## src/rtl/bit_counter_pre_rx_pkg.sv

```systemverilog
// Shared types and constants for the serial frame collector.
package bit_counter_pkg;

    typedef enum logic [1:0] {
        IDLE = 2'd0,
        RECV = 2'd1,
        DONE = 2'd2
    } state_e;

    localparam int unsigned FRAME_BITS = 8;

    // Counter must hold the value DATA_W itself, not just DATA_W-1.
    function automatic int unsigned cnt_width(input int unsigned data_w);
        return $clog2(data_w + 1);
    endfunction

endpackage

```

## src/rtl/bit_counter_pre_rx_if.sv

```systemverilog
// Serial-in / parallel-out link bundle between the edge detector, collector and transmitter.
interface bit_counter_pre_rx_if
    import bit_counter_pkg::*;
#(
    parameter int unsigned DATA_W = FRAME_BITS
);
    logic              serial_in;
    logic              rise;
    logic              wake_transmitter;
    logic [DATA_W-1:0] pout;

    modport master (
        output serial_in,
        output rise,
        input  wake_transmitter,
        input  pout
    );

    modport slave (
        input  serial_in,
        input  rise,
        output wake_transmitter,
        output pout
    );
endinterface

```

## src/rtl/bit_counter_pre_rx_shift.sv

```systemverilog
// DATA_W-bit shift register with enable and sync clear; BIT_COUNTER_LSB_FIRST_EN reverses direction.
module bit_shift_reg
    import bit_counter_pkg::*;
#(
    parameter int unsigned DATA_W = FRAME_BITS
) (
    input  logic              clk,
    input  logic              rst,
    input  logic              clr,
    input  logic              shift_en,
    input  logic              din,
    output logic [DATA_W-1:0] word_c
);

    logic [DATA_W-1:0] data_q;
    logic [DATA_W-1:0] data_d;

    always_comb begin
        data_d = data_q;
        if (clr) begin
            data_d = '0;
        end else if (shift_en) begin
`ifdef BIT_COUNTER_LSB_FIRST_EN
            data_d = {din, data_q[DATA_W-1:1]};
`else
            data_d = {data_q[DATA_W-2:0], din};
`endif
        end
    end

    // Post-shift value lets the top capture the completed word on the final bit edge.
    assign word_c = data_d;

    always_ff @(posedge clk) begin
        if (rst) begin
            data_q <= '0;
        end else begin
            data_q <= data_d;
        end
    end

endmodule

```

## src/rtl/bit_counter_pre_rx.sv

```systemverilog
// Receive-side frame collector: after a rise strobe, samples DATA_W serial bits and presents them on pout.
// Bit order set by BIT_COUNTER_LSB_FIRST_EN (undefined: MSB first).
module bit_counter_pre_rx
    import bit_counter_pkg::*;
#(
    parameter int unsigned DATA_W = FRAME_BITS
) (
    input  logic                 clk,
    input  logic                 rst,
    bit_counter_pre_rx_if.slave  bus
);

    localparam int unsigned CNT_W = cnt_width(DATA_W);

    state_e            state_q, state_d;
    logic [CNT_W-1:0]  cnt_q, cnt_d;
    logic [DATA_W-1:0] pout_q, pout_d;
    logic              wake_q, wake_d;
    logic              shift_en_c;
    logic              clr_c;
    logic [DATA_W-1:0] word_c;

    bit_shift_reg #(.DATA_W(DATA_W)) u_shift (
        .clk      (clk),
        .rst      (rst),
        .clr      (clr_c),
        .shift_en (shift_en_c),
        .din      (bus.serial_in),
        .word_c   (word_c)
    );

    // Next-state, counter and output register inputs.
    always_comb begin
        state_d    = state_q;
        cnt_d      = cnt_q;
        pout_d     = pout_q;
        wake_d     = 1'b0;
        shift_en_c = 1'b0;
        clr_c      = 1'b0;
        case (state_q)
            IDLE: begin
                cnt_d = '0;
                if (bus.rise) begin
                    state_d = RECV;
                end
            end
            RECV: begin
                shift_en_c = 1'b1;
                cnt_d      = cnt_q + CNT_W'(1);
                if (cnt_q == CNT_W'(DATA_W - 1)) begin
                    pout_d  = word_c;
                    wake_d  = 1'b1;
                    state_d = DONE;
                end
            end
            DONE: begin
                cnt_d   = '0;
                clr_c   = 1'b1;
                state_d = IDLE;
            end
            default: begin
                cnt_d   = '0;
                state_d = IDLE;
            end
        endcase
    end

    always_ff @(posedge clk) begin
        if (rst) begin
            state_q <= IDLE;
            cnt_q   <= '0;
            pout_q  <= '0;
            wake_q  <= 1'b0;
        end else begin
            state_q <= state_d;
            cnt_q   <= cnt_d;
            pout_q  <= pout_d;
            wake_q  <= wake_d;
        end
    end

    assign bus.pout             = pout_q;
    assign bus.wake_transmitter = wake_q;

endmodule

```

## src/flat_wrapper.sv

```systemverilog
// flat-port wrapper written by rule: the top's interface ports become plain ports
module bit_counter_pre_rx_flat import bit_counter_pkg::*;
#(
    parameter int unsigned DATA_W = FRAME_BITS
)
  (clk, rst, bus_serial_in, bus_rise, bus_wake_transmitter, bus_pout);
  bit_counter_pre_rx_if #(.DATA_W(DATA_W)) bus_i ();
  input  logic clk;
  input  logic rst;
  input wire logic [$bits(bus_i.serial_in)-1:0] bus_serial_in;
  input wire logic [$bits(bus_i.rise)-1:0] bus_rise;
  output wire logic [$bits(bus_i.wake_transmitter)-1:0] bus_wake_transmitter;
  output wire logic [$bits(bus_i.pout)-1:0] bus_pout;
  assign bus_i.serial_in = bus_serial_in;
  assign bus_i.rise = bus_rise;
  assign bus_wake_transmitter = bus_i.wake_transmitter;
  assign bus_pout = bus_i.pout;
  bit_counter_pre_rx #(.DATA_W(DATA_W)) u_core (.clk(clk), .rst(rst), .bus(bus_i));
endmodule
```

## config.mk

```make
export PLATFORM = ihp-sg13g2
export DESIGN_NAME = bit_counter_pre_rx_flat
export DESIGN_NICKNAME = d
export VERILOG_FILES = /design/src/rtl/bit_counter_pre_rx_pkg.sv /design/src/rtl/bit_counter_pre_rx_if.sv /design/src/rtl/bit_counter_pre_rx_shift.sv /design/src/rtl/bit_counter_pre_rx.sv /design/src/flat_wrapper.sv
export SDC_FILE = /design/constraint.sdc
export NUM_CORES = 1
export LEC_CHECK = 0
export BUFFER_PORTS_ARGS = -buffer_cell sg13g2_buf_2
export CELL_PAD_IN_SITES_DETAIL_PLACEMENT = 1
export CELL_PAD_IN_SITES_GLOBAL_PLACEMENT = 1
export CORE_UTILIZATION = 46
export CTS_CLUSTER_DIAMETER = 50
export DETAILED_ROUTE_END_ITERATION = 8
export PLACE_DENSITY_LB_ADDON = 0.12
export SLEW_MARGIN = 20
export SYNTH_ARGS = -nofsm -noshare
export SYNTH_HDL_FRONTEND = slang
export SYNTH_SLANG_ARGS = --single-unit
export TNS_END_PERCENT = 1
```

## constraint.sdc

```tcl
create_clock -name clk -period 1.3 [get_ports clk]
set_input_delay 0.26 -clock clk [delete_from_list [all_inputs] [get_ports clk]]
set_output_delay 0.26 -clock clk [all_outputs]
set_load 0.05 [all_outputs]
```

==> reports/results.tsv, run 1 <==
stage	metric	value	unit
route	DRC	0	
finish	Area growth syn-to-layout	15.0	%
sta	Hold Vio Cnt, Final	0	
sta	Sum Neg Setup Slack	0	ns
clocking	maximum clock insertion buffer count	2	
worst_setup_path	critical path startpoint	u_core.cnt_q[0]$_SDFF_PP0_	
worst_setup_path	critical path required time	1.39	ns
outcome	run status	finished, final reports clean	
floorplan	Site Rows	16	
logic_synthesis	Yosys top cell area share	0.562	
power_and_ir_drop	leakage power	97.0	nW
sta	max-fanout violation count	0	
floorplan	core area	0.00386	sq mm
logic_synthesis	synth top area cells	dfrbpq_1 (56%), nor2b_1 (11%), mux2_1 (8.5%), a21oi_1 (6.1%), o21ai_1 (2.8%)	
worst_setup_path	startpoint types	register	
worst_setup_path	Critical Path, Cell by Cell	nand3_1 > nor4_2 > buf_1 > mux2_1	
logic_synthesis	Post-synth top cells	nor2b_1 (23), dfrbpq_1 (22), a21oi_1 (13)	
route	DR WL Metal4	34	um
logic_synthesis	Yosys cell types	21	
finish	share of cells above drive strength 1	0.126	
finish	Antenna diodes	0	
floorplan	die extent in y	99.6	um
route	WL/cell	20.1	um
global_route	GR Overflow Total	0	
global_route	antenna violations before repair	0	
route	via count	754	
route	vias per inst	5.27	
floorplan	total I/O pin count	13	
sta	setup violators final	0	
route	Initial DRT Pass Iterations	4	
clocking	CTS tree	done	
logic_synthesis	Syn Area/Cell	19.0	sq um
power_and_ir_drop	pwr/cell area	555	mW/mm^2
flow_run	# Max-Cap Violations	0	
power_and_ir_drop	worst ir drop on vdd	7.14	mV
worst_setup_path	R2R setup slack	0.28	ns
route	Routed Antenna Nets	0	
logic_synthesis	Cell Area, Synth	0.00192	sq mm
worst_setup_path	Worst R2R Path Depth	4	
worst_setup_path	Critical Path End	u_core.bus.pout[4]$_SDFFE_PP0P_	
worst_setup_path	CP Depth	4	
floorplan	Die Footprint	0.00991	sq mm
logic_synthesis	most frequent cell after synthesis	nor2b_1	
clocking	Post-CTS Setup Inserts	0	
placed_design	I/O Buffers	12	
placed_design	Final HPWL DP	2210	um
sta	Final min period	1.02	ns
worst_setup_path	R2R Path End	u_core.bus.pout[4]$_SDFFE_PP0P_	
clocking	clock net sink count	22	
sta	RSZ-0062 raised after global routing	no	
route	DR iter-0 viols	28	
sta	fmax	0.979	GHz
global_route	vias in the first global route	849	
clocking	clk slew on worst S/H paths	0.07	ns
logic_synthesis	Synth area leader	dfrbpq_1	
placed_design	placed cell count	136	
floorplan	Well Taps	0	
clocking	H-Tree Depth	2	
sta	Max Slew Vio Count	0	
clocking	Root Buffer	buf_2	
worst_setup_path	slowest CP cell	dfrbpq_1	
route	routed wire length	2880	um
worst_setup_path	Setup CP Type	reg2reg	
sta	Slew @ Worst Pin	0.187	ns
worst_setup_path	Worst Path Max Fanout	6	
sta	worst clock skew	0.00568	ns
worst_setup_path	Crit path arrival time	1.12	ns
sta	post-route clock period utilization	0.786	
placed_design	routability cong.	0.452	
logic_synthesis	Yosys warning count	1	
finish	final instance count without filler cells	143	
sta	Slew headroom	0.925	
clocking	CTS resizes	0	
worst_setup_path	CP Capture Type	register	
finish	Nets	147	
clocking	number of CTS-inserted buffers	5	
logic_synthesis	Post-Syn Instances	101	
route	Metal3 Wirelength	1270	um
logic_synthesis	Yosys reg bits	22	
floorplan	Die Width	99.6	um
route	Metal2 wire length	1570	um
worst_hold_path	min-delay worst type	in2reg	
worst_setup_path	crit-path max cell delay	0.22	ns
worst_setup_path	reg2reg start	u_core.cnt_q[0]$_SDFF_PP0_	
clocking	worst skew pair latency	0.21	ns
global_route	Total Routing Usage GR	0.0481	
logic_synthesis	Main synth FF type	dfrbpq_1	
clocking	cts hold-fix bufs	0	
worst_setup_path	Top delay family on crit path	simple AND/OR/NAND/NOR gates	
logic_synthesis	post-synthesis sequential area ratio	0.562	
global_route	first-pass GRT wire length	4910	um
finish	final core occ	0.571	
worst_setup_path	Buf+Inv Stages, Crit Path	1	
global_route	largest net degree at the start of global routing	9	
floorplan	initial core utilization	0.497	
through the flow:
stage               power [mW]  area (sq um)  hold WS, ns  setup WS [ns]
floorplan                 1.00          2070        0.268          0.425
finish                    1.22          2210        0.262          0.278
CTS                       1.23          2210        0.260          0.263
detailed placement        1.02          2150        0.289          0.283
global placement          1.01          2150        0.281          0.324
global route              1.27          2210        0.255          0.143
state kept, by name, summed over array words and instances, names as in the netlist:
signal and cells:
u_core.bus.pout 8, u_core.u_shift.data_q 7, u_core.cnt_q 4, u_core.state_q 2, u_core.bus.wake_transmitter 1
layout make-up:
| class | count | area (sq um) |
|---|---|---|
| multi-input combinational | 69 | 728 |
| inverter | 2 | 10.9 |
| clock inverter | 2 | 10.9 |
| fill | 267 | 1650 |
| timing repair buffer | 21 | 174 |
| tie | 22 | 160 |
| clock buffer | 5 | 45.4 |
| sequential | 22 | 1080 |
report_power, final:
group	internal (mW)	switching (mW)	total [mW]
clock network	0.0813	0.142	0.223
logic	0.0248	0.0379	0.0627
registers	0.930	0.00790	0.938
total	1.04	0.187	1.22
per-layer routing:
layer / up-vias / part of all wire / track usage
Metal5: - / 0 / 0
Metal2: 333 / 0.55 / 0.124
Metal3: 7 / 0.44 / 0.0740
Metal1: 414 / - / -
Metal4: 0 / 0.012 / 0
placed cells by master, fill, tap and decap left out, drive strengths merged:
master and count:
dfrbpq 22, nor4 2, o21ai 6, nor2 5, mux2 9, xor2 2
nand3 1, nand3b 1, buf 26, inv 4, a21oi 13, nor3 1
xnor2 1, nor2b 23, nand2 3, tiehi 22, and2 2
cell families (layout without fill, tap and decap cells):
group	after synthesis	in the layout	share of synthesized area
AO/OA/AOI/OAI	19	19	0.0899
flip-flops	22	22	0.562
multiplexers	9	9	0.0851
XOR/XNOR	3	3	0.0227
buffers and inverters	9	30	0.0549
AND/OR/NAND/NOR	38	38	0.182
other	1	22	0.00378
worst reg2reg max path, delay by kind of cell, from the launching register on:
family / cells / stage delay [ns]
AND/OR/NAND/NOR: 2 / 0.32
flip-flops: 1 / 0.22
multiplexers: 1 / 0.19
buffers and inverters: 1 / 0.18
how the worst min path moves through the flow:
stage | from | end | depth (start not counted)
finish | bus_rise | u_core.state_q[0]$_SDFFE_PP0P_ | 3
global route | bus_rise | u_core.state_q[0]$_SDFFE_PP0P_ | 3
CTS | bus_rise | u_core.state_q[0]$_SDFFE_PP0P_ | 3
detailed placement | u_core.cnt_q[0]$_SDFF_PP0_ | u_core.cnt_q[0]$_SDFF_PP0_ | 1
global placement | u_core.cnt_q[0]$_SDFF_PP0_ | u_core.cnt_q[0]$_SDFF_PP0_ | 1
floorplan | u_core.cnt_q[0]$_SDFF_PP0_ | u_core.cnt_q[0]$_SDFF_PP0_ | 1
Note: power is estimated with default switching activity, not from simulation.
==> run 2: changes to the inputs <==
==> constraint.sdc (replaced) <==
create_clock -name clk -period 1 [get_ports clk]
set_input_delay 0.2 -clock clk [delete_from_list [all_inputs] [get_ports clk]]
set_output_delay 0.2 -clock clk [all_outputs]
set_load 0.05 [all_outputs]
==> run 2 against run 1 <==
  * First-iteration DRC count shrank 36%
  * Non-clock buffer count grew 3
  * Hold slack lost 0.076 ns
  * Global-route usage is essentially flat
  * Critical endpoint is now u_core.bus.pout[7]$_SDFFE_PP0P_
  * Highest routed layer unchanged
==> reports/results.tsv, run 2 (synthesis gave the netlist of run 1 again) <==
stage	metric	value	unit
finish	most frequent cells in the layout	nor2b_1 (23), dfrbpq_1 (22), tiehi (22), buf_2 (20), a21oi_1 (13)	
clocking	H-Tree Depth	2	
worst_setup_path	reg2reg start	u_core.cnt_q[2]$_SDFF_PP0_	
finish	max reg flops	8	
floorplan	Site Rows	16	
route	routed wire length	2880	um
finish	Nets	150	
floorplan	Die Footprint	0.00991	sq mm
worst_setup_path	CP Capture Type	register	
placed_design	Place WS	0.0706	ns
power_and_ir_drop	worst ir drop on vdd	3.38	mV
sta	max-fanout violation count	0	
clocking	cts hold-fix bufs	0	
flow_run	# Max-Cap Violations	0	
clocking	Root Buffer	buf_2	
sta	fmax	1.10	GHz
placed_design	routability cong.	0.452	
sta	setup violators final	0	
worst_setup_path	Critical Path End	u_core.bus.pout[7]$_SDFFE_PP0P_	
finish	Antenna diodes	0	
sta	RSZ-0062 raised after global routing	no	
power_and_ir_drop	pwr/cell area	715	mW/mm^2
sta	Final WS setup	0.0948	ns
finish	share of cells above drive strength 1	0.144	
floorplan	total I/O pin count	13	
clocking	CTS tree	done	
route	WL/cell	19.7	um
worst_setup_path	R2R Path End	u_core.bus.pout[7]$_SDFFE_PP0P_	
sta	post-route clock period utilization	0.905	
clocking	Post-CTS Setup Inserts	0	
sta	Final min period	0.905	ns
route	DR iter-0 viols	18	
route	via count	732	
worst_setup_path	startpoint types	register	
worst_setup_path	Worst R2R Path Depth	4	
outcome	run status	finished, final reports clean	
sta	worst clock skew	0.0137	ns
clocking	clk slew on worst S/H paths	0.08	ns
clocking	clock net sink count	22	
worst_setup_path	critical path startpoint	u_core.cnt_q[2]$_SDFF_PP0_	
route	DRC	0	
floorplan	core area	0.00386	sq mm
clocking	CTS resizes	0	
global_route	first-pass GRT wire length	4950	um
route	vias per inst	5.01	
worst_setup_path	Worst Path Max Fanout	6	
worst_setup_path	Crit path arrival time	0.99	ns
finish	Layout fillers	273	
power_and_ir_drop	leakage power	93.7	nW
worst_setup_path	critical path required time	1.09	ns
sta	Slew @ Worst Pin	0.172	ns
global_route	vias in the first global route	809	
floorplan	Well Taps	0	
clocking	number of CTS-inserted buffers	5	
floorplan	die extent in y	99.6	um
sta	Sum Neg Setup Slack	0	ns
sta	Slew headroom	0.931	
sta	Hold Vio Cnt, Final	0	
finish	Area growth syn-to-layout	16.5	%
sta	Max Slew Vio Count	0	
placed_design	I/O Buffers	12	
route	Initial DRT Pass Iterations	3	
worst_setup_path	R2R setup slack	0.09	ns
global_route	GR Overflow Total	0	
global_route	Total Routing Usage GR	0.0484	
floorplan	Die Width	99.6	um
global_route	antenna violations before repair	0	
route	Routed Antenna Nets	0	
floorplan	initial core utilization	0.497	
clocking	maximum clock insertion buffer count	2	
placed_design	Final HPWL DP	2230	um
clocking	worst skew pair latency	0.21	ns
global_route	largest net degree at the start of global routing	9	
finish	most common cell after layout, fill and taps aside	nor2b_1	
worst_hold_path	min-delay worst type	in2reg	
worst_setup_path	Setup CP Type	reg2reg	
## run 2: cell count changes in the layout (fill, tap and decap cells not counted), sizes merged
cell | before | now
buf | 26 | 29
## run 2: worst min-delay path by stage
| stage | end | start | depth (start not counted) |
|---|---|---|---|
| floorplan | u_core.cnt_q[0]$_SDFF_PP0_ | u_core.cnt_q[0]$_SDFF_PP0_ | 1 |
| global placement | u_core.cnt_q[1]$_SDFF_PP0_ | u_core.cnt_q[1]$_SDFF_PP0_ | 2 |
| detailed placement | u_core.cnt_q[1]$_SDFF_PP0_ | u_core.cnt_q[1]$_SDFF_PP0_ | 2 |
| CTS | u_core.state_q[0]$_SDFFE_PP0P_ | bus_rise | 3 |
| global route | u_core.state_q[0]$_SDFFE_PP0P_ | bus_rise | 3 |
| finish | u_core.state_q[0]$_SDFFE_PP0P_ | bus_rise | 3 |
## run 2: layer usage
| layer | track usage | wire length [um] | vias to the layer above |
|---|---|---|---|
| Metal1 | - | - | 418 |
| Metal2 | 0.122 | 1600 | 310 |
| Metal3 | 0.0767 | 1250 | 4 |
| Metal4 | 0 | 20 | 0 |
| Metal5 | 0 | 0 | - |
## run 2: cell type report
class / instances / area [sq um] / area share
Clock buffer: 5 / 45.4 / 0.0203
Clock inverter: 2 / 10.9 / 0.00487
Inverter: 2 / 10.9 / 0.00487
Multi-Input combinational cell: 69 / 728 / 0.326
Sequential cell: 22 / 1080 / 0.483
Tie cell: 22 / 160 / 0.0715
Timing Repair Buffer: 24 / 201 / 0.0902
## run 2: per-stage QoR
stage | power, mW | utilization | area [sq um] | std cells | hold WS, ns
final | 1.60 | 0.578 | 2230 | 146 | 0.186
after global routing | 1.66 | 0.578 | 2230 | 146 | 0.193
after CTS | 1.61 | 0.577 | 2230 | 146 | 0.181
after detailed placement | 1.32 | 0.563 | 2170 | 139 | 0.339
after global placement | 1.32 | 0.563 | 2170 | 139 | 0.322
after floorplan | 1.30 | - | 2070 | 122 | 0.268
## run 2: worst max-delay path, cell delays in order (launching register included)
cell	delay [ns]
dfrbpq_1	0.22
nand3_1	0.12
nor4_2	0.13
buf_2	0.15
mux2_1	0.17
## run 2: report_power, final
group	internal, mW	switching [mW]	total, mW
Sequential	1.21	0.00988	1.22
Clock	0.106	0.191	0.297
Combinational	0.0333	0.0488	0.0822
==> run 3: changes to the inputs <==
--- a/config.mk
+++ b/config.mk
@@ -8,7 +8,8 @@
 export BUFFER_PORTS_ARGS = -buffer_cell sg13g2_buf_2
 export CELL_PAD_IN_SITES_DETAIL_PLACEMENT = 1
 export CELL_PAD_IN_SITES_GLOBAL_PLACEMENT = 1
-export CORE_UTILIZATION = 46
+export CORE_UTILIZATION = 48
+export CTS_BUF_LIST = sg13g2_buf_4 sg13g2_buf_8
 export CTS_CLUSTER_DIAMETER = 50
 export DETAILED_ROUTE_END_ITERATION = 8
 export PLACE_DENSITY_LB_ADDON = 0.12
==> run 3 against run 2 <==
  * Power is 6.3% higher
  * First-iteration DRC count is 130% higher
  * Hold slack worse by 0.016 ns
  * Register-to-register slack worse by 0.06 ns
  * Via count is 1.6% higher
  * Clock power is 31% higher
  * Die area is 2.7% lower
  * Core utilization is 3.4 points higher
  * Sequential cell count stayed put
  * Combinational power hardly changed
  * Cell count is 4.8% higher
  * Clock-buffer cell count stayed put
  * Critical path type unchanged
  * Largest cell class unchanged
==> reports/results.tsv, run 3 (synthesis gave the netlist of run 1 again) <==
stage	metric	value	unit
route	vias per inst	4.86	
global_route	largest net degree at the start of global routing	9	
sta	Max Slew Vio Count	0	
route	routed wire length	2900	um
clocking	worst skew pair latency	0.19	ns
floorplan	initial core utilization	0.504	
clocking	maximum clock insertion buffer count	2	
floorplan	Die Width	98.2	um
clocking	number of CTS-inserted buffers	5	
worst_setup_path	startpoint types	register	
route	via count	744	
worst_setup_path	reg2reg start	u_core.cnt_q[0]$_SDFF_PP0_	
worst_setup_path	CP Capture Type	register	
sta	RSZ-0062 raised after global routing	yes	
sta	max-fanout violation count	0	
worst_hold_path	Hold Crit Start	rst	
power_and_ir_drop	worst ir drop on vdd	4.10	mV
global_route	vias in the first global route	808	
finish	Antenna diodes	0	
sta	post-route clock period utilization	0.967	
worst_hold_path	WHS Endpoint	u_core.state_q[0]$_SDFFE_PP0P_	
floorplan	die extent in y	98.2	um
placed_design	I/O Buffers	12	
sta	Final min period	0.967	ns
sta	fmax	1.03	GHz
finish	Layout fillers	256	
global_route	antenna violations before repair	0	
placed_design	routability cong.	0.449	
power_and_ir_drop	Power Total	1.70	mW
outcome	run status	finished, final reports clean	
power_and_ir_drop	pwr/cell area	729	mW/mm^2
floorplan	core area	0.00380	sq mm
finish	max reg flops	8	
route	DR WL Metal4	5	um
clocking	clk slew on worst S/H paths	0.05	ns
worst_setup_path	Worst R2R Path Depth	8	
route	Metal3 Wirelength	1190	um
route	WL/cell	18.9	um
floorplan	Well Taps	0	
placed_design	Post-DP Area	0.00217	sq mm
clocking	cts hold-fix bufs	0	
global_route	GR Overflow Total	0	
worst_setup_path	R2R setup slack	0.03	ns
finish	share of cells above drive strength 1	0.163	
clocking	Root Buffer	buf_4	
sta	Fin Hold WS	0.170	ns
route	Routed Antenna Nets	0	
sta	setup violators final	0	
worst_setup_path	Worst Path Max Fanout	2	
clocking	CTS tree	done	
clocking	clock net sink count	22	
sta	Hold Vio Cnt, Final	0	
worst_hold_path	min-delay worst type	in2reg	
floorplan	total I/O pin count	13	
finish	most common cell after layout, fill and taps aside	nor2b_1	
power_and_ir_drop	leakage power	87.3	nW
route	Initial DRT Pass Iterations	4	
placed_design	Final HPWL DP	2140	um
clocking	H-Tree Depth	2	
sta	Slew headroom	0.932	
floorplan	Site Rows	16	
worst_setup_path	critical path required time	1.07	ns
global_route	Total Routing Usage GR	0.0471	
route	DR iter-0 viols	42	
worst_setup_path	R2R Path End	u_core.cnt_q[3]$_SDFF_PP0_	
flow_run	# Max-Cap Violations	0	
route	DRC	0	
route	Metal2 wire length	1710	um
finish	Area growth syn-to-layout	21.5	%
worst_setup_path	Setup CP Type	reg2reg	
finish	Nets	157	
floorplan	Die Footprint	0.00965	sq mm
sta	Sum Neg Setup Slack	0	ns
global_route	first-pass GRT wire length	4780	um
worst_setup_path	Crit path arrival time	1.04	ns
sta	worst clock skew	0.00424	ns
worst_hold_path	hold path cells	2	
sta	Slew @ Worst Pin	0.170	ns
finish	post-route cell area	0.00233	sq mm
finish	most frequent cells in the layout	nor2b_1 (23), tiehi (22), dfrbpq_1 (19), buf_1 (16), buf_2 (14)	
finish	final core occ	0.613	
-- run 3: cell count changes in the layout (fill, tap and decap cells not counted), moves of 3 or more --
cell / before / now
buf_4: 0 / 6
buf_1: 9 / 16
dfrbpq_2: 0 / 3
buf_2: 20 / 14
dfrbpq_1: 22 / 19
-- run 3: metrics by stage --
| stage | cells | worst slack [ns] |
|---|---|---|
| 2_1_floorplan | 122 | 0.125 |
| 3_3_place_gp | 138 | 0.0903 |
| 3_5_place_dp | 138 | 0.0708 |
| 4_1_cts | 145 | 0.0134 |
| 5_1_grt | 153 | -0.0411 |
| 6_report | 153 | 0.0326 |
-- run 3: critical path, cell delays in order (launching register included) --
cell	delay (ns)
dfrbpq_2	0.19
nand3_1	0.12
buf_1	0.10
buf_1	0.06
buf_1	0.06
buf_1	0.06
buf_2	0.08
xor2_1	0.10
nor2_1	0.06
-- run 3: area by class of cell --
| class | count | area (sq um) | area share |
|---|---|---|---|
| Tie cell | 22 | 160 | 0.0685 |
| Clock buffer | 5 | 72.6 | 0.0312 |
| Multi-Input combinational cell | 69 | 735 | 0.315 |
| Clock inverter | 2 | 10.9 | 0.00467 |
| Timing Repair Buffer | 31 | 258 | 0.111 |
| Sequential cell | 22 | 1080 | 0.465 |
| Inverter | 2 | 10.9 | 0.00467 |
-- run 3: report_power, final --
part	switching (mW)	internal, mW	total, mW
registers	0.0101	1.22	1.23
logic	0.0483	0.0341	0.0825
clock network	0.198	0.190	0.388
total	0.256	1.44	1.70
-- run 3: how the worst max path moves through the flow --
stage,startpoint,endpoint,depth (start not counted)
global route,u_core.cnt_q[1]$_SDFF_PP0_,u_core.cnt_q[3]$_SDFF_PP0_,8
floorplan,u_core.cnt_q[0]$_SDFF_PP0_,u_core.bus.pout[7]$_SDFFE_PP0P_,4
global placement,u_core.cnt_q[0]$_SDFF_PP0_,u_core.bus.pout[7]$_SDFFE_PP0P_,4
CTS,u_core.cnt_q[0]$_SDFF_PP0_,u_core.bus.pout[0]$_SDFFE_PP0P_,4
finish,u_core.cnt_q[0]$_SDFF_PP0_,u_core.cnt_q[3]$_SDFF_PP0_,8
detailed placement,u_core.cnt_q[0]$_SDFF_PP0_,u_core.bus.pout[0]$_SDFFE_PP0P_,4
-- run 3: what timing repair did --
item | 4_1_cts | 5_1_grt
resized for setup | 0 | 6
endpoints found under the setup margin | 0 | 8
setup buffers | 0 | 8
endpoints found under the hold margin | 0 | 0
-- run 3: routing by layer --
layer   vias to the layer above  share of wire  global-route usage
Metal1                      435              -                   -
Metal2                      307           0.59               0.124
Metal3                        2           0.41              0.0708
Metal4                        0         0.0017                   0
Metal5                        -              0                   0
